$ cat src/rtl/adpll_cfg_pkg.sv
// Shared definitions for the ADPLL configuration controller: parameter
// indices, reset defaults and the commit FSM state type.
package adpll_cfg_pkg;

    localparam int PARAM_W = 5;

    localparam int IDX_KP       = 0;
    localparam int IDX_KI       = 1;
    localparam int IDX_DCO_INIT = 2;
    localparam int IDX_DIV_N    = 3;
    localparam int IDX_TDC_OFS  = 4;

    typedef enum logic {
        ST_IDLE,
        ST_REQ
    } cfg_state_e;

    // Loop-parameter reset defaults; reserved slots (5..7) default to zero.
    function automatic logic [PARAM_W-1:0] param_default(input int idx);
        case (idx)
            IDX_KP:       return 5'd4;
            IDX_KI:       return 5'd1;
            IDX_DCO_INIT: return 5'd16;
            IDX_DIV_N:    return 5'd8;
            default:      return 5'd0;
        endcase
    endfunction

endpackage

$ cat src/rtl/adpll_cfg_ctrl_sync2.sv
// Two-flop synchronizer for an asynchronous pad pin; both stages are
// exposed so the parent can report activity anywhere in the chain.
module adpll_sync2 (
    input  logic clk,
    input  logic rst_n,
    input  logic d,
    output logic s1,
    output logic s2
);

    logic s1_q, s2_q;

    // NOTE: flops use non-blocking assignments so that each stage samples
    // the previous stage's value from before the edge, not the new one.
    always_ff @(posedge clk or negedge rst_n) begin
        if (!rst_n) begin
            s1_q <= 1'b0;
            s2_q <= 1'b0;
        end else begin
            s1_q <= d;
            s2_q <= s1_q;
        end
    end

    assign s1 = s1_q;
    assign s2 = s2_q;

endmodule

$ cat src/rtl/adpll_cfg_ctrl.sv
// ADPLL loop-parameter programming controller: shadow bank written from pins,
// committed to the live loop via upd_req/upd_ack. ADPLL_CFG_TIMEOUT_EN adds a
// forced commit after TIMEOUT cycles without ack and the sticky err flag.
module adpll_cfg_ctrl
    import adpll_cfg_pkg::*;
#(
    parameter int NPARAM  = 8,
    parameter int PW      = 5,
    parameter int TIMEOUT = 255
) (
    input  logic              clk,
    input  logic              rst_n,
    input  logic              pgm,
    input  logic              clr,
    input  logic [2:0]        param_sel,
    input  logic [PW-1:0]     pgm_value,
    input  logic              upd_ack,
    output logic              upd_req,
    output logic [NPARAM*PW-1:0] active,
    output logic [PW-1:0]     rd_data,
    output logic              busy,
    output logic              err
);

    logic pgm_s1, pgm_s2, clr_s1, clr_s2;
    logic pgm_s3_q, clr_s3_q;
    logic wr_stb, clr_stb;

    adpll_sync2 u_sync_pgm (.clk(clk), .rst_n(rst_n), .d(pgm), .s1(pgm_s1), .s2(pgm_s2));
    adpll_sync2 u_sync_clr (.clk(clk), .rst_n(rst_n), .d(clr), .s1(clr_s1), .s2(clr_s2));

    always_ff @(posedge clk or negedge rst_n) begin
        if (!rst_n) begin
            pgm_s3_q <= 1'b0;
            clr_s3_q <= 1'b0;
        end else begin
            pgm_s3_q <= pgm_s2;
            clr_s3_q <= clr_s2;
        end
    end

    assign wr_stb  = pgm_s2 & ~pgm_s3_q;
    assign clr_stb = clr_s2 & ~clr_s3_q;

    cfg_state_e          state_q;
    logic                upd_req_q;
    logic [NPARAM*PW-1:0] active_q;
    logic [NPARAM*PW-1:0] shadow_flat;
    logic [PW-1:0]       shadow_q [NPARAM];
    logic [PW-1:0]       shadow_d [NPARAM];
    logic                dirty_q, dirty_d;
    logic                tmo_hit;
    logic                commit;

`ifdef ADPLL_CFG_TIMEOUT_EN
    localparam int CNT_W = $clog2(TIMEOUT + 1);
    logic [CNT_W-1:0] tmo_cnt_q;
    logic             err_q;

    assign tmo_hit = (tmo_cnt_q == CNT_W'(TIMEOUT - 1));
    assign err     = err_q;
`else
    assign tmo_hit = 1'b0;
    assign err     = 1'b0;
`endif

    assign commit = (state_q == ST_REQ) && (upd_ack || tmo_hit);

    // Clear takes priority over a simultaneous write; a commit in the same
    // cycle as either leaves dirty set so the new data gets its own commit.
    // NOTE: every always_comb output gets a default first so no path through
    // the block leaves it unassigned, which would infer a latch.
    always_comb begin
        shadow_d = shadow_q;
        dirty_d  = dirty_q;
        if (commit) begin
            dirty_d = 1'b0;
        end
        if (clr_stb) begin
            for (int i = 0; i < NPARAM; i++) begin
                shadow_d[i] = PW'(param_default(i));
            end
            dirty_d = 1'b1;
        end else if (wr_stb) begin
            shadow_d[param_sel] = pgm_value;
            dirty_d             = 1'b1;
        end
    end

    // NOTE: the shadow bank is reset to real defaults, not left undefined,
    // because rd_data and the first commit expose it directly.
    always_ff @(posedge clk or negedge rst_n) begin
        if (!rst_n) begin
            for (int i = 0; i < NPARAM; i++) begin
                shadow_q[i] <= PW'(param_default(i));
            end
            dirty_q <= 1'b0;
        end else begin
            shadow_q <= shadow_d;
            dirty_q  <= dirty_d;
        end
    end

    always_comb begin
        shadow_flat = '0;
        for (int i = 0; i < NPARAM; i++) begin
            shadow_flat[i*PW +: PW] = shadow_q[i];
        end
    end

    always_ff @(posedge clk or negedge rst_n) begin
        if (!rst_n) begin
            state_q   <= ST_IDLE;
            upd_req_q <= 1'b0;
            for (int i = 0; i < NPARAM; i++) begin
                active_q[i*PW +: PW] <= PW'(param_default(i));
            end
`ifdef ADPLL_CFG_TIMEOUT_EN
            tmo_cnt_q <= '0;
            err_q     <= 1'b0;
`endif
        end else begin
            case (state_q)
                ST_IDLE: begin
                    if (dirty_q) begin
                        state_q   <= ST_REQ;
                        upd_req_q <= 1'b1;
`ifdef ADPLL_CFG_TIMEOUT_EN
                        tmo_cnt_q <= '0;
`endif
                    end
                end
                ST_REQ: begin
                    if (commit) begin
                        active_q  <= shadow_flat;
                        state_q   <= ST_IDLE;
                        upd_req_q <= 1'b0;
`ifdef ADPLL_CFG_TIMEOUT_EN
                        if (!upd_ack) begin
                            err_q <= 1'b1;
                        end
`endif
                    end
`ifdef ADPLL_CFG_TIMEOUT_EN
                    else begin
                        tmo_cnt_q <= tmo_cnt_q + 1'b1;
                    end
`endif
                end
                default: begin
                    state_q   <= ST_IDLE;
                    upd_req_q <= 1'b0;
                end
            endcase
        end
    end

    assign upd_req = upd_req_q;
    assign active  = active_q;
    assign rd_data = shadow_q[param_sel];
    assign busy    = pgm_s1 | pgm_s2 | pgm_s3_q | clr_s1 | clr_s2 | clr_s3_q
                   | dirty_q | (state_q == ST_REQ);

endmodule

$ cat config.mk
export PLATFORM = ihp-sg13g2
export DESIGN_NAME = adpll_cfg_ctrl
export DESIGN_NICKNAME = d
export VERILOG_FILES = /design/src/rtl/adpll_cfg_pkg.sv /design/src/rtl/adpll_cfg_ctrl_sync2.sv /design/src/rtl/adpll_cfg_ctrl.sv
export SDC_FILE = /design/constraint.sdc
export NUM_CORES = 1
export LEC_CHECK = 0
export BUFFER_PORTS_ARGS = -buffer_cell sg13g2_buf_2
export CAP_MARGIN = 20
export CELL_PAD_IN_SITES_DETAIL_PLACEMENT = 1
export CELL_PAD_IN_SITES_GLOBAL_PLACEMENT = 1
export CORE_UTILIZATION = 51
export DETAILED_ROUTE_END_ITERATION = 10
export GPL_ROUTABILITY_DRIVEN = 0
export PLACE_DENSITY_LB_ADDON = 0.1
export SYNTH_ARGS = -nofsm -noshare
export SYNTH_HDL_FRONTEND = slang
export SYNTH_SLANG_ARGS = --single-unit
$ cat constraint.sdc
create_clock -name clk -period 1.65 [get_ports clk]
set_input_delay 0.33 -clock clk [delete_from_list [all_inputs] [get_ports clk]]
set_output_delay 0.33 -clock clk [all_outputs]
set_load 0.02 [all_outputs]
==> results_dict.tcl, run 1 <==
set metrics [dict create \
    status "finished, violations left" \
    violations "max-fanout violations" \
    switching_share 0.171 \
    p_clk_frac 0.267 \
    cts_tree "built" \
    start_util 0.520 \
    drt_iter0_markers 121 \
    tns_ns 0 \
    cp_max_fo 8 \
    grt_usage 0.0872 \
    worstSetupEndpointType "output pin" \
    die_y_um 154 \
    layout_min_cycle_time_ns 1.52 \
    worstPathArrival_ns 1.19 \
    min-delay-start "pgm" \
    grt_overflow 0 \
    vdd_drop_max_mv 9.22 \
    nFillCells 845 \
    grt-busiest-layer "Metal2" \
    hold_end "u_sync_pgm.s1$_DFF_PN0_" \
    cts_buffer_depth 2 \
    critPathMostFrequentCell "buf_2" \
    dieArea_um2 23700 \
    drv_fanout 1 \
    finalNetCount 462 \
    maxSlewViolCount 0 \
    fin_skew_ns 0.00328 \
    synth_cell_types 28 \
    syn_avg_cell_area_um2 21.3 \
    coreArea_um2 13900 \
    hold_class "input pin to flip-flop" \
    cts_made_buffers 17 \
    comb_power_share 0.089 \
    syn_inst 339 \
    worst-setup-path-type "input pin to output pin" \
    ant_nets 0 \
    power_switching_uw 831 \
    numPortBuffers 59 \
    post_cts_resized 0 \
    fin_crit_sh 0.919 \
    route.vias.total 2903 \
    ys_ff_latch 89 \
    maxCapViolations 0 \
    slowest_delay_ns 0.18 \
    crit_chain "buf_2, buf_2, buf_1, or2_1, a21oi_1, or3_1, buf_2" \
    worstRegToRegCells 5 \
    holdWs_ns 0.0745 \
    critical_path_buf_inv_count 4 \
    cp_top_family "buffers and inverters" \
    wl_metal4_um 200 \
    via_per_inst 6.39 \
    cts.sinks 89 \
    drive_gt1_frac 0.203 \
    yosysSeqAreaShare 0.604 \
    wl_per_cell_um 32.3 \
    hold_viol_final 0 \
    metal2_length_mm 8.13 \
    antenna_found_initial 0 \
    taps 0 \
    p_per_area_nw_per_um2 575 \
    worst_pin_slew_ns 0.336 \
    metal3_usage 0.132 \
    crit_path_start_kind "input pin" \
    final_common_cell "dfrbpq_1" \
    r2r_slack_ns 0.37 \
    io_pins 61 \
    yosysWarnings 1 \
    clk_latency_ns 0.34 \
    ctsRootBufferMaster "buf_4" \
    post-cts-setup-buffers 0 \
    num_rows 31 \
    final_cell_mix "dfrbpq_1 (89), buf_2 (64), buf_1 (47), mux2_1 (44), nand2_1 (43)" \
    grt_pass1_vias 3146 \
    drcViolationCount 0 \
    timing.rr.end "shadow_flat[4]$_DFFE_PN0P_" \
    relSlewSlack 0.866 \
    required_ns 1.32 \
    grt_setup_unrepaired "false" \
    cp_slowest_cell "buf_2" \
    route.metal3.wl_mm 6.31 \
    final-setup-viol-count 0 \
    intPower_uw 4010 \
    synth_fp_nets 352 \
    area_delta_synth_final_pct 16.6 \
    synth_area_um2 7220 \
    htree_levels 4 \
    grt_start_max_net_pins 17 \
    leakagePower_uw 0.353 \
    seqPwrFrac 0.645 \
    cts_hold_buffers 0 \
    grt_util_metal2 0.229 \
    hold_depth 1 \
    path_depth 7 \
    fmax_mhz 660 \
    grt_pass1_wl_mm 22.8 \
    hpwl_mm 11.5 \
    chipWidth_um 154 \
    antennaDiodeCount 0 \
    wirelength_mm 14.6 \
    grt_use_metal4 0 \
    rr_startpoint "u_sync_pgm.s2$_DFF_PN0_" \
    first_pass_iters 4 \
    path_clk_slew_ns 0.03 \
]
-- stage by stage --
step / power, uW / cells / utilization / area, um^2 / setup WS [ns]
floorplan: 3390 / 339 / - / 7220 / 0.323
finish: 4840 / 454 / 0.606 / 8420 / 0.134
detailed placement: 3590 / 430 / 0.575 / 7990 / 0.133
global route: 5000 / 454 / 0.606 / 8420 / 0.0786
CTS: 4880 / 454 / 0.606 / 8420 / 0.129
global placement: 3570 / 430 / 0.575 / 7990 / 0.164
-- registers in the layout, indices dropped and copies added, names as in the netlist --
register       flops
u_sync_clr.s2      1
clr_s3_q           1
u_sync_pgm.s2      1
dirty_q            1
active            40
shadow_flat       40
u_sync_clr.s1      1
state_q            1
u_sync_pgm.s1      1
upd_req            1
pgm_s3_q           1
-- logic make-up (layout without fill, tap and decap cells) --
logic type,after synthesis,in the layout,share of synthesized area
simple gates,99,99,0.120
flops,89,89,0.604
compound gates,66,66,0.0952
mux,50,50,0.142
buf+inv,34,149,0.0379
other cells,1,1,0.00100
-- synth_stat cells --
library cell  count  area, um^2
o21ai_1          20         181
buf_4             4        58.1
buf_2             1        9.07
nand2_2           1        10.9
nor4_1            2        21.8
a221oi_1          4        58.1
nor3_2            4        65.3
dfrbpq_1         89        4360
nor2_1           12        87.1
nor2b_1           1        9.07
nand4_1           2        21.8
and2_1            2        18.1
nand3b_1          1        12.7
or2_1             1        9.07
tielo             1        7.26
inv_1            11        59.9
buf_8             1        23.6
nor4_2            1        21.8
buf_1            17         123
mux4_1            6         229
nand2b_1         25         227
nand2b_2          2        29.0
nand3_1           1        9.07
a22oi_1          38         412
or3_1             1        12.7
a21oi_1           4        36.3
mux2_1           44         798
nand2_1          43         312
-- power by group through the flow --
stage                     Clock, uW  Sequential (uW)  Combinational, uW
after floorplan                   0             3170                223
after global placement            0             3150                423
after detailed placement          0             3160                434
after CTS                      1320             3120                437
after global routing           1400             3130                468
final                          1290             3120                430
-- per-layer routing --
metal   up-vias  share of wire
Metal5        -              0
Metal4        0          0.014
Metal3       46           0.43
Metal2     1344           0.56
Metal1     1513              -
-- final cells by class --
cell class / instances / area (um^2) / area share
timing repair buffer: 114 / 983 / 0.117
sequential: 89 / 4360 / 0.518
tie: 1 / 7.26 / 0.000862
inverter: 11 / 59.9 / 0.00711
multi-input combinational: 215 / 2580 / 0.307
clock inverter: 7 / 38.1 / 0.00452
clock buffer: 17 / 392 / 0.0465
-- worst max-delay path by stage --
| stage | startpoint | endpoint | slack (ns) |
|---|---|---|---|
| after floorplan | param_sel[0] | rd_data[0] | 0.32 |
| after global placement | param_sel[0] | rd_data[2] | 0.16 |
| after detailed placement | param_sel[0] | rd_data[2] | 0.13 |
| after CTS | param_sel[0] | rd_data[2] | 0.13 |
| after global routing | param_sel[0] | rd_data[2] | 0.08 |
| final | param_sel[0] | rd_data[2] | 0.13 |
(Power assumes the default switching activity.)
==> run 2, diff against run 1 <==
--- a/config.mk
+++ b/config.mk
@@ -9,10 +9,12 @@
 export CAP_MARGIN = 20
 export CELL_PAD_IN_SITES_DETAIL_PLACEMENT = 1
 export CELL_PAD_IN_SITES_GLOBAL_PLACEMENT = 1
-export CORE_UTILIZATION = 51
+export CORE_UTILIZATION = 52
+export CTS_BUF_LIST = sg13g2_buf_4
 export DETAILED_ROUTE_END_ITERATION = 10
 export GPL_ROUTABILITY_DRIVEN = 0
-export PLACE_DENSITY_LB_ADDON = 0.1
+export PLACE_DENSITY_LB_ADDON = 0.15
+export SLEW_MARGIN = 25
 export SYNTH_ARGS = -nofsm -noshare
 export SYNTH_HDL_FRONTEND = slang
 export SYNTH_SLANG_ARGS = --single-unit
==> run 2 against run 1 <==
Effect of this change:
- the flow still finishes with violations (max-fanout violations)
- global-route usage about the same
- final cell count is 1.3% lower
- critical path depth unchanged
- clock power is 33% lower
- die area is 1.5% lower
- setup slack improved by 0.060 ns
- critical path type unchanged
- critical endpoint is now rd_data[0]
- largest cell class unchanged
==> results_dict.tcl, run 2 (synthesis gave the netlist of run 1 again) <==
set metrics [dict create \
    status "finished, violations left" \
    violations "max-fanout violations" \
    grt_setup_unrepaired "false" \
    route.metal3.wl_mm 6.30 \
    ant_nets 0 \
    antennaDiodeCount 0 \
    final-setup-viol-count 0 \
    grt_usage 0.0869 \
    grt_pass1_wl_mm 22.7 \
    dr.max_layer_used "Metal4" \
    cts.sinks 89 \
    fmax_mhz 687 \
    taps 0 \
    grt_overflow 0 \
    chipWidth_um 153 \
    fin_skew_ns 0.00714 \
    worstPathArrival_ns 1.13 \
    dieArea_um2 23400 \
    drv_fanout 1 \
    cts_made_buffers 17 \
    crit_path_start_kind "input pin" \
    worst-setup-path-type "input pin to output pin" \
    worst_pin_slew_ns 0.260 \
    intPower_uw 3640 \
    leakagePower_uw 0.324 \
    nFillCells 809 \
    path_clk_slew_ns 0.05 \
    final_cell_mix "dfrbpq_1 (89), buf_2 (66), mux2_1 (44), nand2_1 (43)" \
    relSlewSlack 0.896 \
    tns_ns 0 \
    cts_buffer_depth 2 \
    numPortBuffers 59 \
    cts_tree "built" \
    power_switching_uw 751 \
    drt_iter0_markers 219 \
    finalNetCount 456 \
    switching_share 0.171 \
    hold_end "u_sync_pgm.s1$_DFF_PN0_" \
    post_cts_resized 0 \
    rr_startpoint "u_sync_pgm.s2$_DFF_PN0_" \
    final_common_cell "dfrbpq_1" \
    timing.rr.end "shadow_flat[4]$_DFFE_PN0P_" \
    grt_pass1_vias 3133 \
    hold_depth 1 \
    hold_class "input pin to flip-flop" \
    drive_gt1_frac 0.212 \
    r2r_slack_ns 0.43 \
    ctsRootBufferMaster "buf_4" \
    final_util 0.618 \
    maxCapViolations 0 \
    wirelength_mm 14.3 \
    start_util 0.542 \
    drcViolationCount 0 \
    required_ns 1.32 \
    grt_start_max_net_pins 17 \
    vdd_drop_max_mv 6.65 \
    worstSetupEndpointType "output pin" \
    comb_power_share 0.096 \
    area_delta_synth_final_pct 14.1 \
    cp_max_fo 6 \
    hpwl_mm 11.3 \
    hold_viol_final 0 \
    antenna_found_initial 0 \
    cts_hold_buffers 0 \
    min-delay-start "pgm" \
    worstRegToRegCells 5 \
    via_per_inst 6.54 \
    metal2_length_mm 7.53 \
    route.vias.total 2928 \
    fin_crit_sh 0.883 \
    first_pass_iters 4 \
    post-cts-setup-buffers 0 \
    p_per_area_nw_per_um2 533 \
    p_clk_frac 0.196 \
    die_y_um 153 \
    wl_metal4_um 483 \
    coreArea_um2 13300 \
    seqPwrFrac 0.708 \
    clk_latency_ns 0.29 \
    num_rows 30 \
    wl_per_cell_um 31.9 \
    htree_levels 4 \
    io_pins 61 \
    layout_min_cycle_time_ns 1.46 \
    maxSlewViolCount 0 \
]
run 2: cell types whose count changed in the layout (fill, tap and decap cells not counted):
cell,delta
buf_4,+17
buf_8,-16
buf_1,-9
buf_2,+2
run 2: worst max-delay path by stage:
stage                       from    endpoint  slack (ns)  cells after the start
CTS                 param_sel[0]  rd_data[0]        0.21                      6
global placement    param_sel[0]  rd_data[0]        0.22                      6
finish              param_sel[1]  rd_data[0]        0.19                      7
global route        param_sel[1]  rd_data[0]        0.13                      7
floorplan           param_sel[0]  rd_data[0]        0.32                      5
detailed placement  param_sel[1]  rd_data[0]        0.21                      7
run 2: final cells by class:
class	count	area, um^2	area share
Inverter	11	59.9	0.00726
Multi-Input combinational cell	215	2580	0.313
Clock buffer	17	247	0.0299
Sequential cell	89	4360	0.529
Timing Repair Buffer	108	951	0.115
Clock inverter	7	38.1	0.00462
Tie cell	1	7.26	0.000880
run 2: routing by layer:
metal,global-route usage,vias up
Metal1,-,1496
Metal2,0.222,1351
Metal3,0.136,81
Metal4,0,0
Metal5,0,-
run 2: critical path, cell delays in order:
cell      delay (ns)
buf_2           0.08
buf_1           0.16
nor2_1          0.08
a22oi_1         0.08
nand2b_1        0.08
nand4_1         0.17
buf_2           0.14
run 2: power by group through the flow:
stage,clock network [uW],registers (uW),logic [uW]
floorplan,0,3170,223
global placement,0,3150,418
global route,966,3120,463
CTS,886,3110,432
finish,861,3110,424
detailed placement,0,3150,430
run 2: metrics by stage:
step	area, um^2	hold WS (ns)	total power, uW	cells	setup WS (ns)
floorplan	7220	0.191	3390	339	0.323
global placement	7960	0.199	3570	424	0.215
detailed placement	7960	0.205	3580	424	0.214
CTS	8250	0.107	4430	448	0.212
global route	8250	0.0834	4550	448	0.133
finish	8250	0.121	4400	448	0.194
==> run 3, diff against run 2 <==
--- a/config.mk
+++ b/config.mk
@@ -13,7 +13,7 @@
 export CTS_BUF_LIST = sg13g2_buf_4
 export DETAILED_ROUTE_END_ITERATION = 10
 export GPL_ROUTABILITY_DRIVEN = 0
-export PLACE_DENSITY_LB_ADDON = 0.15
+export PLACE_DENSITY_LB_ADDON = 0.12
 export SLEW_MARGIN = 25
 export SYNTH_ARGS = -nofsm -noshare
 export SYNTH_HDL_FRONTEND = slang
==> run 3 against run 2 <==
Effect of this change:
- clock skew down 0.0034 ns
- the run still ends with max-fanout violations unresolved
- combinational power up 0.9%
- critical path depth unchanged
- clock-buffer cell count did not move
- via count is 2.9% higher
- flip-flop and latch count unchanged
- highest routed layer unchanged
- non-clock buffer count is 5 higher
- clock power increased by 1%
- largest cell class unchanged
- largest power group unchanged
==> results_dict.tcl, run 3 (synthesis gave the netlist of run 1 again) <==
set metrics [dict create \
    grt_pass1_wl_mm 23.4 \
    crit_path_start_kind "input pin" \
    fin_crit_sh 0.872 \
    nFillCells 833 \
    fin_skew_ns 0.00371 \
    vdd_drop_max_mv 6.46 \
    drt_iter0_markers 150 \
    worst_pin_slew_ns 0.314 \
    clk_latency_ns 0.29 \
    cts_tree "built" \
    multiInputGateArea_um2 2580 \
    post_cts_resized 0 \
    grt_start_max_net_pins 17 \
    dieArea_um2 23400 \
    ctsRootBufferMaster "buf_4" \
    wl_per_cell_um 33.0 \
    final_common_cell "dfrbpq_1" \
    p_per_area_nw_per_um2 534 \
    grt_pass1_vias 3210 \
    cts_hold_buffers 0 \
    chipWidth_um 153 \
    hold_class "input pin to flip-flop" \
    finalNetCount 461 \
    area_delta_synth_final_pct 14.5 \
    setup_slack_ns 0.211 \
    first_pass_iters 4 \
    min-delay-start "clr" \
    antennaDiodeCount 0 \
    worstSetupEndpointType "output pin" \
    die_y_um 153 \
    num_rows 30 \
    wirelength_mm 14.9 \
    worst-setup-path-type "input pin to output pin" \
    cts.sinks 89 \
    status "finished, violations left" \
    coreArea_um2 13300 \
    start_util 0.542 \
    fmax_mhz 695 \
    grt_overflow 0 \
    required_ns 1.32 \
    numPortBuffers 59 \
    drive_gt1_frac 0.208 \
    tns_ns 0 \
    final-setup-viol-count 0 \
    final_util 0.620 \
    taps 0 \
    grt_usage 0.0898 \
    seqCellArea_um2 4360 \
    antenna_found_initial 0 \
    path_clk_slew_ns 0.05 \
    drcViolationCount 0 \
    cts_buffer_depth 2 \
    rr_startpoint "u_sync_pgm.s2$_DFF_PN0_" \
    route.vias.total 3012 \
    maxSlewViolCount 0 \
    io_pins 61 \
    cts_made_buffers 17 \
    worstPathArrival_ns 1.11 \
    drv_fanout 1 \
    final_cells 453 \
    final_cell_mix "dfrbpq_1 (89), buf_2 (67), mux2_1 (44), buf_1 (44), nand2_1 (43)" \
    ant_nets 0 \
    htree_levels 4 \
    hold_viol_final 0 \
    grt_setup_unrepaired "false" \
    layout_min_cycle_time_ns 1.44 \
    leakagePower_uw 0.316 \
    post_dp_cell_area_um2 7990 \
    hpwl_mm 11.7 \
    dpl.cell_count 429 \
    fin_area_um2 8270 \
    post-cts-setup-buffers 0 \
    via_per_inst 6.65 \
    startpoint "param_sel[0]" \
    relSlewSlack 0.875 \
    pre_cts_ws_ns 0.185 \
    violations "max-fanout violations" \
    cp_max_fo 5 \
    maxCapViolations 0 \
]
## run 3: cell count changes in the layout (fill, tap and decap cells not counted)
cell,change
buf_4,-2
buf_1,+6
buf_2,+1
## run 3: path summary, 6_finish.rpt
path                                               endpoint  slack, ns  cells past startpoint
min in group asynchronous             active[4]$_DFFE_PN0P_       0.27                      1
worst max register to register  shadow_flat[37]$_DFFE_PN0P_       0.38                      5
worst min register to register      u_sync_pgm.s2$_DFF_PN0_       0.22                      0
worst min-delay path                u_sync_clr.s1$_DFF_PN0_       0.12                      1
worst max-delay path                             rd_data[0]       0.21                      7
max in group asynchronous           u_sync_pgm.s2$_DFF_PN0_       0.95                      3
## run 3: worst max-delay path, cell delays in order
cell,delay [ns]
buf_2,0.09
buf_1,0.13
and2_1,0.11
a22oi_1,0.08
nand2b_1,0.08
nand4_1,0.15
buf_2,0.14
## run 3: cell type report
cell class,count,share of cell area
repair buffers,113,0.118
inverters,11,0.00724
flip-flops and latches,89,0.527
clock buffers,17,0.0298
clock inverters,7,0.00461
tie cells,1,0.000878
multi-input cells,215,0.312
## run 3: routing by layer
layer	up-vias	track usage	routed length [um]
Metal5	-	0	0
Metal4	0	0.00253	559
Metal3	77	0.136	6450
Metal2	1422	0.233	7920
Metal1	1513	-	-
## run 3: stage by stage
step | hold slack [ns] | total power [uW]
final | 0.120 | 4420
after global routing | 0.0811 | 4560
after CTS | 0.106 | 4440
after detailed placement | 0.206 | 3590
after global placement | 0.201 | 3570
after floorplan | 0.191 | 3390
## run 3: report_power, final
part           switching, uW  total [uW]  internal (uW)
Sequential              55.7        3120           3060
Combinational            231         428            197
Clock                    482         871            389
